<file path="src/rtl/keycode_repeat_mapper.sv">
// Keycode repeat mapper.
// Scans NUM_KEYS HID keycode slots and picks the lowest-index recognised key.
// The key is decoded to cursor/edit action codes, which are emitted as
// one-cycle event pulses.
// A press event is followed by typematic auto-repeat events.
module keycode_repeat_mapper #(
  parameter int NUM_KEYS      = 2,
  parameter int REPEAT_EN     = 1,
  parameter int REPEAT_DELAY  = 25_000_000,
  parameter int REPEAT_PERIOD = 5_000_000
) (
  input  logic                    clk,
  input  logic                    Reset,
  input  logic [8*NUM_KEYS-1:0]   keycodes,
  output logic [2:0]              user_cursor,
  output logic [1:0]              user_edit,
  output logic                    event_valid
);

  localparam int MAX_CNT = (REPEAT_DELAY > REPEAT_PERIOD) ? REPEAT_DELAY : REPEAT_PERIOD;
  localparam int CW      = $clog2(MAX_CNT + 1);
  localparam logic [CW-1:0] DELAY_LAST  = CW'(REPEAT_DELAY - 1);
  localparam logic [CW-1:0] PERIOD_LAST = CW'(REPEAT_PERIOD - 1);
  localparam logic [7:0]    KEY_NONE    = 8'h00;
  localparam logic [7:0]    KEY_DELETE  = 8'h13;

  typedef enum logic [1:0] {
    IDLE   = 2'd0,
    DELAY  = 2'd1,
    REPEAT = 2'd2
  } state_t;

  // Map a HID keycode to {cursor[2:0], edit[1:0]}; all-zero means unrecognised.
  function automatic logic [4:0] decode_key(input logic [7:0] code);
    logic [4:0] act;
    case (code)
      8'h1A:   act = {3'b011, 2'b00};  // up
      8'h04:   act = {3'b001, 2'b00};  // left
      8'h16:   act = {3'b100, 2'b00};  // down
      8'h07:   act = {3'b010, 2'b00};  // right
      8'h0C:   act = {3'b000, 2'b01};  // increment
      8'h0E:   act = {3'b000, 2'b10};  // decrement
      8'h13:   act = {3'b000, 2'b11};  // delete
      default: act = 5'b00000;
    endcase
    return act;
  endfunction

  state_t          state_r;
  logic [CW-1:0]   count_r;
  logic [7:0]      latched_r;
  logic [7:0]      active_key_s;
  logic [4:0]      active_dec_s;
  logic            repeat_ok_s;
  logic [CW-1:0]   term_s;

  // Select the lowest-index slot holding a recognised keycode.
  always_comb begin
    active_key_s = KEY_NONE;
    for (int i = NUM_KEYS - 1; i >= 0; i--) begin
      if (decode_key(keycodes[8*i +: 8]) != 5'b00000) begin
        active_key_s = keycodes[8*i +: 8];
      end else begin
        active_key_s = active_key_s;
      end
    end
  end

  // Decode the active key and derive the repeat qualifiers for this state.
  always_comb begin
    active_dec_s = decode_key(active_key_s);
    repeat_ok_s  = (REPEAT_EN != 0) && (active_key_s != KEY_DELETE);
    if (state_r == REPEAT) begin
      term_s = PERIOD_LAST;
    end else begin
      term_s = DELAY_LAST;
    end
  end

  // Press/repeat FSM with registered event outputs.
  always_ff @(posedge clk) begin
    if (Reset) begin
      state_r     <= IDLE;
      count_r     <= '0;
      latched_r   <= KEY_NONE;
      user_cursor <= 3'b000;
      user_edit   <= 2'b00;
      event_valid <= 1'b0;
    end else begin
      user_cursor <= 3'b000;
      user_edit   <= 2'b00;
      event_valid <= 1'b0;
      case (state_r)
        IDLE: begin
          if (active_key_s != KEY_NONE) begin
            {user_cursor, user_edit} <= active_dec_s;
            event_valid <= 1'b1;
            latched_r   <= active_key_s;
            count_r     <= '0;
            state_r     <= DELAY;
          end else begin
            state_r     <= IDLE;
          end
        end
        DELAY, REPEAT: begin
          if (active_key_s == KEY_NONE) begin
            latched_r <= KEY_NONE;
            count_r   <= '0;
            state_r   <= IDLE;
          end else if (active_key_s != latched_r) begin
            // A different key (even with no gap cycle) is a fresh press.
            {user_cursor, user_edit} <= active_dec_s;
            event_valid <= 1'b1;
            latched_r   <= active_key_s;
            count_r     <= '0;
            state_r     <= DELAY;
          end else if (!repeat_ok_s) begin
            // Delete, or repeat disabled: sit here with the counter frozen.
            count_r <= count_r;
          end else if (count_r == term_s) begin
            {user_cursor, user_edit} <= active_dec_s;
            event_valid <= 1'b1;
            count_r     <= '0;
            state_r     <= REPEAT;
          end else begin
            count_r <= count_r + CW'(1);
          end
        end
        default: begin
          state_r   <= IDLE;
          count_r   <= '0;
          latched_r <= KEY_NONE;
        end
      endcase
    end
  end

endmodule

</file>
<file path="config.mk">
export PLATFORM = asap7
export DESIGN_NAME = keycode_repeat_mapper
export DESIGN_NICKNAME = d
export VERILOG_FILES = /design/src/rtl/keycode_repeat_mapper.sv
export SDC_FILE = /design/constraint.sdc
export NUM_CORES = 1
export LEC_CHECK = 0
export BUFFER_PORTS_ARGS = -buffer_cell BUFx2_ASAP7_75t_R
export CAP_MARGIN = 15
export CORE_UTILIZATION = 35
export CORNER = TC
export CTS_CLUSTER_SIZE = 40
export DETAILED_ROUTE_END_ITERATION = 6
export PLACE_DENSITY_LB_ADDON = 0.2
export SLEW_MARGIN = 5
export SYNTH_ARGS = -nofsm -noshare
export SYNTH_HDL_FRONTEND = slang
export SYNTH_SLANG_ARGS = --single-unit
</file>
<file path="constraint.sdc">
# times in ps, capacitances in fF
create_clock -name clk -period 740 [get_ports clk]
set_clock_uncertainty 10 [all_clocks]
set_input_delay 185 -clock clk [delete_from_list [all_inputs] [get_ports clk]]
set_output_delay 185 -clock clk [all_outputs]
set_load 0.5 [all_outputs]
</file>
# Word level (Yosys, flattened, before mapping)
# Cells that the tools add are included.
word_totals:
  regBits: 41
  latch_bits: 0
  mem_bits_rw: 0
  romBits: 0
  input_bits: 18
  elab_cells: 86
  memories: 0
op_classes:
  n_addsub: 1
  mul: 0
  n_div: 0
  order_cmp: 0
  n_eq_ne: 30
  n_shift: 0
  mux: 40
  n_bitwise: 0
  reduce_logical: 9
ops:
  columns: ["cell", "count"]
  rows:
  - ["$mux W25", 6]
  - ["$pmux W5 S7", 3]
  - ["$eq A8 B5 Y1 const B", 9]
  - ["$pmux W25 S2", 1]
  - ["$eq A8 B3 Y1 const B", 6]
  - ["$eq A8 B4 Y1 const B", 6]
  - ["$mux W8", 5]
  - ["$add A25 B1 Y25 const B", 1]
  - ["$eq A25 B25 Y1", 1]
  - ["$mux W2", 9]
  - ["$pmux W8 S2", 1]
  - ["$mux W3", 5]
  - ["$reduce_bool A5 Y1", 2]
  - ["$logic_not A8 Y1", 1]
  - ["$ne A4 B4 Y1 const B", 2]
  - ["$ne A8 B5 Y1 const B", 1]
  - ["$ne A8 B8 Y1", 1]
  - ["$pmux W2 S2", 2]
  - ["$reduce_bool A8 Y1", 1]
  - ["$mux W1", 6]
  - ["$pmux W3 S2", 1]
  - ["$reduce_and A2 Y1", 3]
  - ["$ne A3 B3 Y1 const B", 1]
  - ["$eq A2 B1 Y1 const B", 1]
  - ["other kinds (5)", 5]

# Longest topological paths before layout
# Gate-level depths: netlist (run 1).
depth:
  depth_word: 12
  depth_mapped: 13
  mapped_depth_nobuf: 10

# Least setup slack after synthesis (run 1)
# OpenSTA, ideal clock, no wires.
synth_path:
  kind: "input port to flip-flop"
  startpoint: "in keycodes[10]"
  endpoint: "reg count_r[10]"
  setup_ps: 21.0
  t_arrival_ps: 596.2
  setup_slack_ps: 112.8
  cell_stages: 13
  path_buffers: 3
  path_cell_list: "BUFx2 -> XNOR2x2 -> NOR3x1 -> OA31x2 -> OA21x2 -> AO21x1 -> BUFx2 -> XNOR2x2 -> OR4x1 -> OR5x1 -> BUFx2 -> OR3x1 -> OAI21x1"
synth_between:
  elab_chain_len: 9
  word_cells_on_any_way: 21
synth_lines:
  columns: ["element", "line", "rtl"]
  rows:
  - ["from (decl)", "14", "input logic [8*NUM_KEYS-1:0] keycodes,"]
  - ["$eq A8 B5 Y1 (tied with other cells)", "36", "case (code)"]
  - ["$pmux W5 S7", "36", null]
  - ["$reduce_bool A5 Y1", "61", "if (decode_key(keycodes[8*i +: 8]) != 5'b00000) begin"]
  - ["$mux W8 * (2 in a row)", "61", null]
  - ["$ne A8 B8 Y1", "110", "end else if (active_key_s != latched_r) begin"]
  - ["$mux W25", "110", null]
  - ["$mux W25", "106", "if (active_key_s == KEY_NONE) begin"]
  - ["$pmux W25 S2", "93", "case (state_r)"]
  - ["to (signal assigned)", "119", "count_r <= count_r;"]
  - ["to (signal assigned)", "126", "count_r <= count_r + CW'(1);"]
  - ["to (decl)", "50", "logic [CW-1:0] count_r;"]
# Every way passes the cells marked *; elsewhere a longest branch is shown, timed or not.
# A chain may end at the register's enable or synchronous reset.

# Worst setup path in the final report (run 1)
layout_path:
  startpoint: "in keycodes[0]"
  endpoint: "reg count_r[5]"
layout_between:
  elab_chain_len: 8
  word_cells_on_any_way: 20
layout_lines:
  columns: ["element", "line"]
  rows:
  - ["$eq A8 B5 Y1 (tied with other cells)", "36"]
  - ["$pmux W5 S7", "36"]
  - ["$reduce_bool A5 Y1", "61"]
  - ["$mux W8 *", "61"]
  - ["$ne A8 B8 Y1", "110"]
  - ["$mux W25", "110"]
  - ["$mux W25", "106"]
  - ["$pmux W25 S2", "93"]
# Marks and branches as above.

==> results.json, run 1 <==
{
  "route.m4.wl_um": 40,
  "gr-total-overflow": 0,
  "num_rows": 39,
  "hold_path_class": "flip-flop to flip-flop",
  "post-place-ws_ps": 70.1,
  "finalWorstSetupSlack_ps": 136,
  "clock-sinks": 38,
  "die_w_um": 12.8,
  "power.share.combinational": 0.166,
  "crit_fanout": 23,
  "status": "finished, final reports clean",
  "drt-m2-wl_um": 342,
  "cp-end-kind": "flip-flop",
  "fin_crit_sh": 0.817,
  "m3_length_um": 356,
  "timing.critical_path.from_type": "input pin",
  "grt_pass1_vias": 2846,
  "portBuffers": 23,
  "power_leakage_nw": 38.8,
  "cpMostUsedCell": "OR5x1",
  "dp.cells": 429,
  "grt_use_total": 0.0579,
  "synthesis.nets": 364,
  "grt_first_pass_wirelength_um": 1270,
  "p_int_w": 0.0000851,
  "final_common_cell": "INVx1",
  "drive_above_1_share": 0.267,
  "cts_tree": "built",
  "ios": 24,
  "htreeDepth": 2,
  "p_clk_frac": 0.320,
  "sequentialPowerShare": 0.514,
  "syn_avg_cell_area_um2": 0.119,
  "dp_hpwl_um": 555,
  "synth_cells": 346,
  "synth_area_leaders": "DFFHQNx1 (27%), OA22x2 (7.1%), INVx1 (5.2%)",
  "initial_core_util": 0.362,
  "core_um2": 114,
  "setup_viol_count_final": 0,
  "clkTransAtPathRegs_ps": 24,
  "cts_max_path_buffers": 2,
  "die_h_um": 12.8,
  "cpMaxStageDelayCell": "OR5x1",
  "syn_to_final_growth_pct": 8.33,
  "clk_latency_ps": 57,
  "first_pass_iters": 3,
  "yosysTopAreaCell": "DFFHQNx1",
  "cts_setup_buffers": 0,
  "drv_slew": 0,
  "vias_per_cell": 6.95,
  "peakVddDrop_v": 0.00123,
  "relSlewSlack": 0.562,
  "worst_slew_pin_slew_ps": 140,
  "synth_area_um2": 41.1,
  "drt_iter0_drc": 95,
  "cap_violations": 0,
  "ys.warnings.count": 1,
  "tns_ps": 0,
  "num_antenna_cells": 0,
  "crit_type": "input pin to flip-flop",
  "post_drt_wl_per_cell_um": 1.73,
  "via_count": 3035,
  "p_sw_frac": 0.280,
  "grt_max_degree": 36,
  "layout.nets": 376,
  "dieArea_um2": 165,
  "ant_nets": 0,
  "yosysUniqueCellTypes": 31,
  "wl_um": 757,
  "cts_root_buf": "BUFx4",
  "cp.required_ps": 774,
  "holdWs_ps": 44.6,
  "cts_made_buffers": 5,
  "p_per_area_nw_per_um2": 2650,
  "post-route-drc-count": 0,
  "worstPathArrival_ps": 638,
  "cts_resized": 0,
  "place_congestion": 0.513,
  "crit_chain": "BUFx2 -> INVx1 -> AND4x1 -> OA31x2 -> NOR2x1 -> AO21x1 -> XNOR2x2 -> OR4x1 -> OR5x1 -> BUFx3 -> OR5x1 -> OAI21x1",
  "final_cell_mix": "INVx1 (49), DFFHQNx1 (38), BUFx2 (23)",
  "rsz0062_at_grt": "false",
  "period_needed_ps": 604,
  "synth_top_area_frac": 0.269,
  "crit_path_max_incr_delay_ps": 58,
  "synth-seq-cells": 38,
  "fin_cells": 437,
  "power.switching_w": 0.0000331,
  "fmax_ghz": 1.65,
  "finalHoldViolCount": 0,
  "yosysSeqAreaShare": 0.269,
  "ctsHoldBuffers": 0
}
## critical path: cells and delay by family
kind,cells,cell delay (ps)
AO/OA/AOI/OAI,3,102
XOR/XNOR,1,35
buffers and inverters,3,87
AND/OR/NAND/NOR,5,224
## area by class of cell
cell class,instances,area (um^2)
clock buffer,6,0.627
sequential,38,11.1
tap,78,2.27
multi-input combinational,239,26.4
timing repair buffer,25,1.85
clock inverter,2,0.146
inverter,49,2.14
fill,575,69.2
## power by group through the flow
stage                     clock network [W]   logic, W  registers, W
final                             0.0000378  0.0000197     0.0000608
after global placement                    0  0.0000196     0.0000635
after global routing              0.0000404  0.0000207     0.0000608
after floorplan                           0  0.0000161     0.0000634
after detailed placement                  0  0.0000197     0.0000634
after CTS                         0.0000387  0.0000198     0.0000608
## sequential cells by signal (all words and copies together) (netlist names)
name,count
state_r,2
event_valid,1
user_edit,2
latched_r,5
count_r,25
user_cursor,3
## path summary, 6_finish.rpt
| check | start | endpoint | slack, ps | cells past startpoint |
|---|---|---|---|---|
| worst max-delay path | keycodes[0] | count_r[5] | 136 | 12 |
| worst max register to register | count_r[1] | count_r[24] | 171 | 10 |
| worst min register to register | count_r[5] | count_r[5] | 45 | 1 |
| worst min-delay path | count_r[5] | count_r[5] | 45 | 1 |
## per-stage QoR
stage           util  power (W)  instance area (um^2)
2_1_floorplan      -  0.0000795                  41.1
3_3_place_gp   0.385  0.0000830                  43.8
3_5_place_dp   0.385  0.0000832                  43.8
4_1_cts        0.392   0.000119                  44.6
5_1_grt        0.392   0.000122                  44.6
6_report       0.392   0.000118                  44.6
## cells by family after synthesis
group,count (synthesis),synth area share
AOI/OAI and AO/OA,93,0.285
xor gates and xnor gates,8,0.0315
adders and majority gates,1,0.00319
buffers and inverters,69,0.0879
DFF,38,0.269
and+or+nand+nor,137,0.324
## metal layers
metal  up-vias  part of all wire  GRT usage
M7           -                 0          0
M6           0                 0          0
M5           0             0.022     0.0165
M4          16             0.053     0.0159
M3          95              0.47      0.111
M2        1650              0.45      0.139
M1        1274                 -          -
## Yosys cell counts
| cell type | number |
|---|---|
| AO21x1 | 15 |
| AO31x2 | 2 |
| AOI211x1 | 2 |
| BUFx3 | 1 |
| AND4x1 | 13 |
| AND3x1 | 15 |
| MAJx2 | 1 |
| OR2x2 | 2 |
| AO32x1 | 1 |
| OA211x2 | 2 |
| OR5x1 | 10 |
| BUFx2 | 19 |
| NAND2x1 | 14 |
| AND5x1 | 4 |
| AND2x2 | 12 |
| AO221x1 | 1 |
| OR4x1 | 20 |
| OA31x2 | 3 |
| OR3x1 | 19 |
| XNOR2x2 | 7 |
| AOI21x1 | 7 |
| NAND3x1 | 1 |
| OAI22x1 | 8 |
| INVx1 | 49 |
| NOR2x1 | 22 |
| DFFHQNx1 | 38 |
| OAI21x1 | 18 |
| OA22x2 | 20 |
| XNOR2x1 | 1 |
| OA21x2 | 14 |
| NOR3x1 | 5 |
Note: power is estimated with default switching activity, not from simulation.
==> run 2: changes to the inputs <==
- clock period: 740 -> 500 ps (I/O delays scaled with it)
==> results.json, run 2 (synthesis gave the netlist of run 1 again) <==
{
  "cpMostUsedCell": "OR4x1",
  "grt_use_total": 0.0619,
  "setup_viol_count_final": 0,
  "post-route-drc-count": 0,
  "layout.nets": 428,
  "top_register": "count_r",
  "final_area_um2": 49.8,
  "timing.rr.start": "count_r[4]",
  "tns_ps": 0,
  "gr-total-overflow": 0,
  "relSlewSlack": 0.725,
  "fin_crit_sh": 0.969,
  "rsz0062_at_grt": "false",
  "startpoint": "keycodes[4]",
  "place_congestion": 0.530,
  "drt_iter0_drc": 44,
  "ff2ff_path_depth": 10,
  "final_cell_mix": "INVx1 (49), BUFx3 (46), DFFHQNx1 (38)",
  "reg_top3": "count_r (25), latched_r (5), user_cursor (3)",
  "cts_max_path_buffers": 2,
  "cp-endpoint": "count_r[13]",
  "vias_per_cell": 6.65,
  "num_rows": 39,
  "crit_chain": "BUFx2 -> INVx1 -> AND4x1 -> OA31x2 -> OA31x2 -> OAI22x1 -> OR4x1 -> OR4x1 -> BUFx3 -> OR4x1 -> BUFx3 -> OA22x2 -> OAI22x1",
  "clk_latency_ps": 56,
  "die_h_um": 12.8,
  "placed_cell_area_um2": 48.9,
  "p_per_area_nw_per_um2": 3790,
  "dp_hpwl_um": 618,
  "dp.cells": 481,
  "core_um2": 114,
  "clock-sinks": 38,
  "cap_violations": 0,
  "ios": 24,
  "num_antenna_cells": 0,
  "holdPathStages": 1,
  "worstPathArrival_ps": 516,
  "crit_fanout": 8,
  "grt_max_degree": 33,
  "cts_made_buffers": 5,
  "drv_slew": 0,
  "timing.critical_path.from_type": "input pin",
  "cts_root_buf": "BUFx4",
  "finalHoldViolCount": 0,
  "r2r_end": "count_r[24]",
  "cpMaxStageDelayCell": "OR4x1",
  "first_pass_iters": 3,
  "grt_first_pass_wirelength_um": 1370,
  "largest_reg_flops": 25,
  "ctsHoldBuffers": 0,
  "period_needed_ps": 485,
  "power_leakage_nw": 49.3,
  "cp.required_ps": 532,
  "cts_resized": 0,
  "clkTransAtPathRegs_ps": 23,
  "die_w_um": 12.8,
  "post_drt_wl_per_cell_um": 1.64,
  "grt_pass1_vias": 3051,
  "initial_core_util": 0.362,
  "final_common_cell": "INVx1",
  "dieArea_um2": 165,
  "peakVddDrop_v": 0.00233,
  "wl_um": 801,
  "fin_cells": 489,
  "crit_path_max_incr_delay_ps": 48,
  "drive_above_1_share": 0.367,
  "crit_type": "input pin to flip-flop",
  "cp-end-kind": "flip-flop",
  "via_count": 3254,
  "fillers": 582,
  "ant_nets": 0,
  "syn_to_final_growth_pct": 21.0,
  "cts_tree": "built",
  "hold_path_class": "flip-flop to flip-flop",
  "portBuffers": 23,
  "regToRegSetupSlack_ps": 26,
  "worst_slew_pin_slew_ps": 87.9,
  "fmax_ghz": 2.06,
  "status": "finished, final reports clean",
  "cts_setup_buffers": 0,
  "htreeDepth": 2
}
-- run 2: changes by cell type in the layout (fill, tap and decap cells not counted) --
cell	change
BUFx3	+44
BUFx10	+1
AND4x1	-1
AO21x2	+1
AND4x2	+1
INVx3	-2
AO21x1	-1
BUFx6f	+8
BUFx2	+1
NOR2x1	-1
NOR2x2	+1
-- run 2: cell type report --
class                   count  area, um^2  share of cell area
repair buffers             77        6.87               0.138
clock buffers               8       0.904              0.0181
multi-input cells         239        26.5               0.533
well taps                  78        2.27              0.0457
flip-flops and latches     38        11.1               0.222
inverters                  49        2.14              0.0430
-- run 2: worst max-delay path, delay by kind of cell --
family                 cells  cell delay, ps
AOI/OAI and AO/OA          5             130
buffers and inverters      4              92
and+or+nand+nor            4             166
-- run 2: worst min path at each step --
stage / start / to
floorplan: count_r[11] / count_r[11]
global placement: count_r[11] / count_r[11]
detailed placement: count_r[11] / count_r[11]
CTS: count_r[11] / count_r[11]
global route: count_r[11] / count_r[11]
finish: count_r[11] / count_r[11]
-- run 2: routing by layer --
| layer | vias up | global-route usage | routed length [um] |
|---|---|---|---|
| M3 | 98 | 0.121 | 379 |
| M5 | 0 | 0.0152 | 15 |
| M4 | 12 | 0.0152 | 41 |
| M6 | 0 | 0 | 0 |
| M2 | 1766 | 0.149 | 364 |
| M1 | 1378 | - | - |
| M7 | - | 0 | 0 |
-- run 2: where the power goes --
group / leakage, nW / internal [W] / switching [W]
registers: 8.31 / 0.0000898 / 0.000000250
logic: 39.9 / 0.0000183 / 0.0000178
clock network: 1.11 / 0.0000321 / 0.0000308
-- run 2: per-stage QoR --
stage | total power [W] | setup slack, ps | util | hold slack [ps]
2_1_floorplan | 0.000119 | -32.3 | - | 42.7
3_3_place_gp | 0.000130 | -41.0 | 0.430 | 43.9
3_5_place_dp | 0.000130 | -43.8 | 0.430 | 44.8
4_1_cts | 0.000191 | 17.5 | 0.438 | 44.6
5_1_grt | 0.000195 | 3.94 | 0.438 | 46.6
6_report | 0.000189 | 15.5 | 0.438 | 44.0
==> run 3: changes to the inputs <==
- RECOVER_POWER: default -> 100
==> results.json, run 3 (synthesis gave the netlist of run 1 again) <==
{
  "status": "finished, final reports clean",
  "cts_max_path_buffers": 2,
  "clock-sinks": 38,
  "htreeDepth": 2,
  "grt_max_degree": 33,
  "clk_latency_ps": 57,
  "crit_fanout": 7,
  "fillers": 588,
  "timing.rr.start": "count_r[4]",
  "fmax_ghz": 2.06,
  "place_congestion": 0.530,
  "cts_setup_buffers": 0,
  "power_leakage_nw": 48.7,
  "finalHoldViolCount": 0,
  "ctsHoldBuffers": 0,
  "via_count": 3252,
  "dieArea_um2": 165,
  "first_pass_iters": 3,
  "worstPathArrival_ps": 518,
  "finalWorstSetupSlack_ps": 13.7,
  "grt_pass1_vias": 3051,
  "die_h_um": 12.8,
  "drt_iter0_drc": 41,
  "cp.required_ps": 531,
  "timing.critical_path.from_type": "input pin",
  "gr-total-overflow": 0,
  "ff2ff_path_depth": 10,
  "cp-end-kind": "flip-flop",
  "post-route-drc-count": 0,
  "peakVddDrop_v": 0.00233,
  "fin_crit_sh": 0.973,
  "cap_violations": 0,
  "worst_slew_pin_slew_ps": 87.4,
  "min_from": "count_r[11]",
  "final_cell_mix": "INVx1 (49), BUFx3 (45), DFFHQNx1 (38)",
  "vias_per_cell": 6.65,
  "die_w_um": 12.8,
  "post_drt_wl_per_cell_um": 1.63,
  "setup_viol_count_final": 0,
  "tns_ps": 0,
  "grt_use_total": 0.0619,
  "reg_top3": "count_r (25), latched_r (5), user_cursor (3)",
  "hold_path_class": "flip-flop to flip-flop",
  "top_register": "count_r",
  "fin_util": 0.436,
  "crit_type": "input pin to flip-flop",
  "r2r_end": "count_r[24]",
  "min_to": "count_r[11]",
  "drv_slew": 0,
  "fin_cells": 489,
  "period_needed_ps": 486,
  "dp_hpwl_um": 618,
  "holdPathStages": 1,
  "layout.nets": 428,
  "wl_um": 798,
  "initial_core_util": 0.362,
  "num_antenna_cells": 0,
  "rsz0062_at_grt": "false",
  "clkTransAtPathRegs_ps": 23,
  "cts_root_buf": "BUFx4",
  "post-place-ws_ps": -43.8,
  "drive_above_1_share": 0.365,
  "ios": 24,
  "portBuffers": 23,
  "largest_reg_flops": 25,
  "cts_tree": "built",
  "p_per_area_nw_per_um2": 3800,
  "core_um2": 114,
  "grt_first_pass_wirelength_um": 1370,
  "syn_to_final_growth_pct": 20.6,
  "regToRegSetupSlack_ps": 26,
  "cts_made_buffers": 5,
  "dp.cells": 481,
  "num_rows": 39,
  "cts_resized": 0,
  "relSlewSlack": 0.727,
  "final_common_cell": "INVx1",
  "ant_nets": 0,
  "holdWs_ps": 44.0
}
[run 3: worst max-delay path by stage]
stage | slack (ps) | to | startpoint
after detailed placement | -44 | count_r[14] | keycodes[4]
after CTS | 17 | count_r[9] | keycodes[4]
after global placement | -41 | count_r[14] | keycodes[4]
after global routing | 3 | count_r[20] | keycodes[4]
final | 14 | count_r[20] | keycodes[4]
after floorplan | -32 | count_r[23] | keycodes[10]
[run 3: cell type report]
cell class / instances / area, um^2 / share of cell area
flip-flops and latches: 38 / 11.1 / 0.223
multi-input cells: 239 / 26.5 / 0.534
clock buffers: 8 / 0.904 / 0.0182
well taps: 78 / 2.27 / 0.0458
repair buffers: 77 / 6.71 / 0.135
inverters: 49 / 2.14 / 0.0432
[run 3: routing by layer]
layer / vias to the layer above / wire length, um / GRT usage
M7: - / 0 / 0
M6: 0 / 0 / 0
M5: 0 / 15 / 0.0152
M4: 12 / 44 / 0.0152
M3: 106 / 375 / 0.121
M2: 1756 / 361 / 0.149
M1: 1378 / - / -
[run 3: power by group]
part / switching (W) / total, W / leakage [nW] / internal [W]
Sequential: 0.000000250 / 0.0000900 / 8.31 / 0.0000898
Clock: 0.0000308 / 0.0000629 / 1.11 / 0.0000321
Combinational: 0.0000177 / 0.0000356 / 39.3 / 0.0000179
Total: 0.0000488 / 0.000189 / 48.7 / 0.000140
[run 3: critical path, stage by stage]
cell	delay (ps)
BUFx2	17
INVx1	22
AND4x1	38
OA31x2	40
OA31x2	36
OAI22x1	12
OR4x1	38
OR4x1	42
BUFx3	23
OR4x1	45
BUFx2	34
OA22x2	33
OAI21x1	13
[run 3: metrics by stage]
step           instance area, um^2  total power (W)
2_1_floorplan                 41.6         0.000119
3_3_place_gp                  48.9         0.000130
3_5_place_dp                  48.9         0.000130
4_1_cts                       49.8         0.000191
5_1_grt                       49.6         0.000195
6_report                      49.6         0.000189
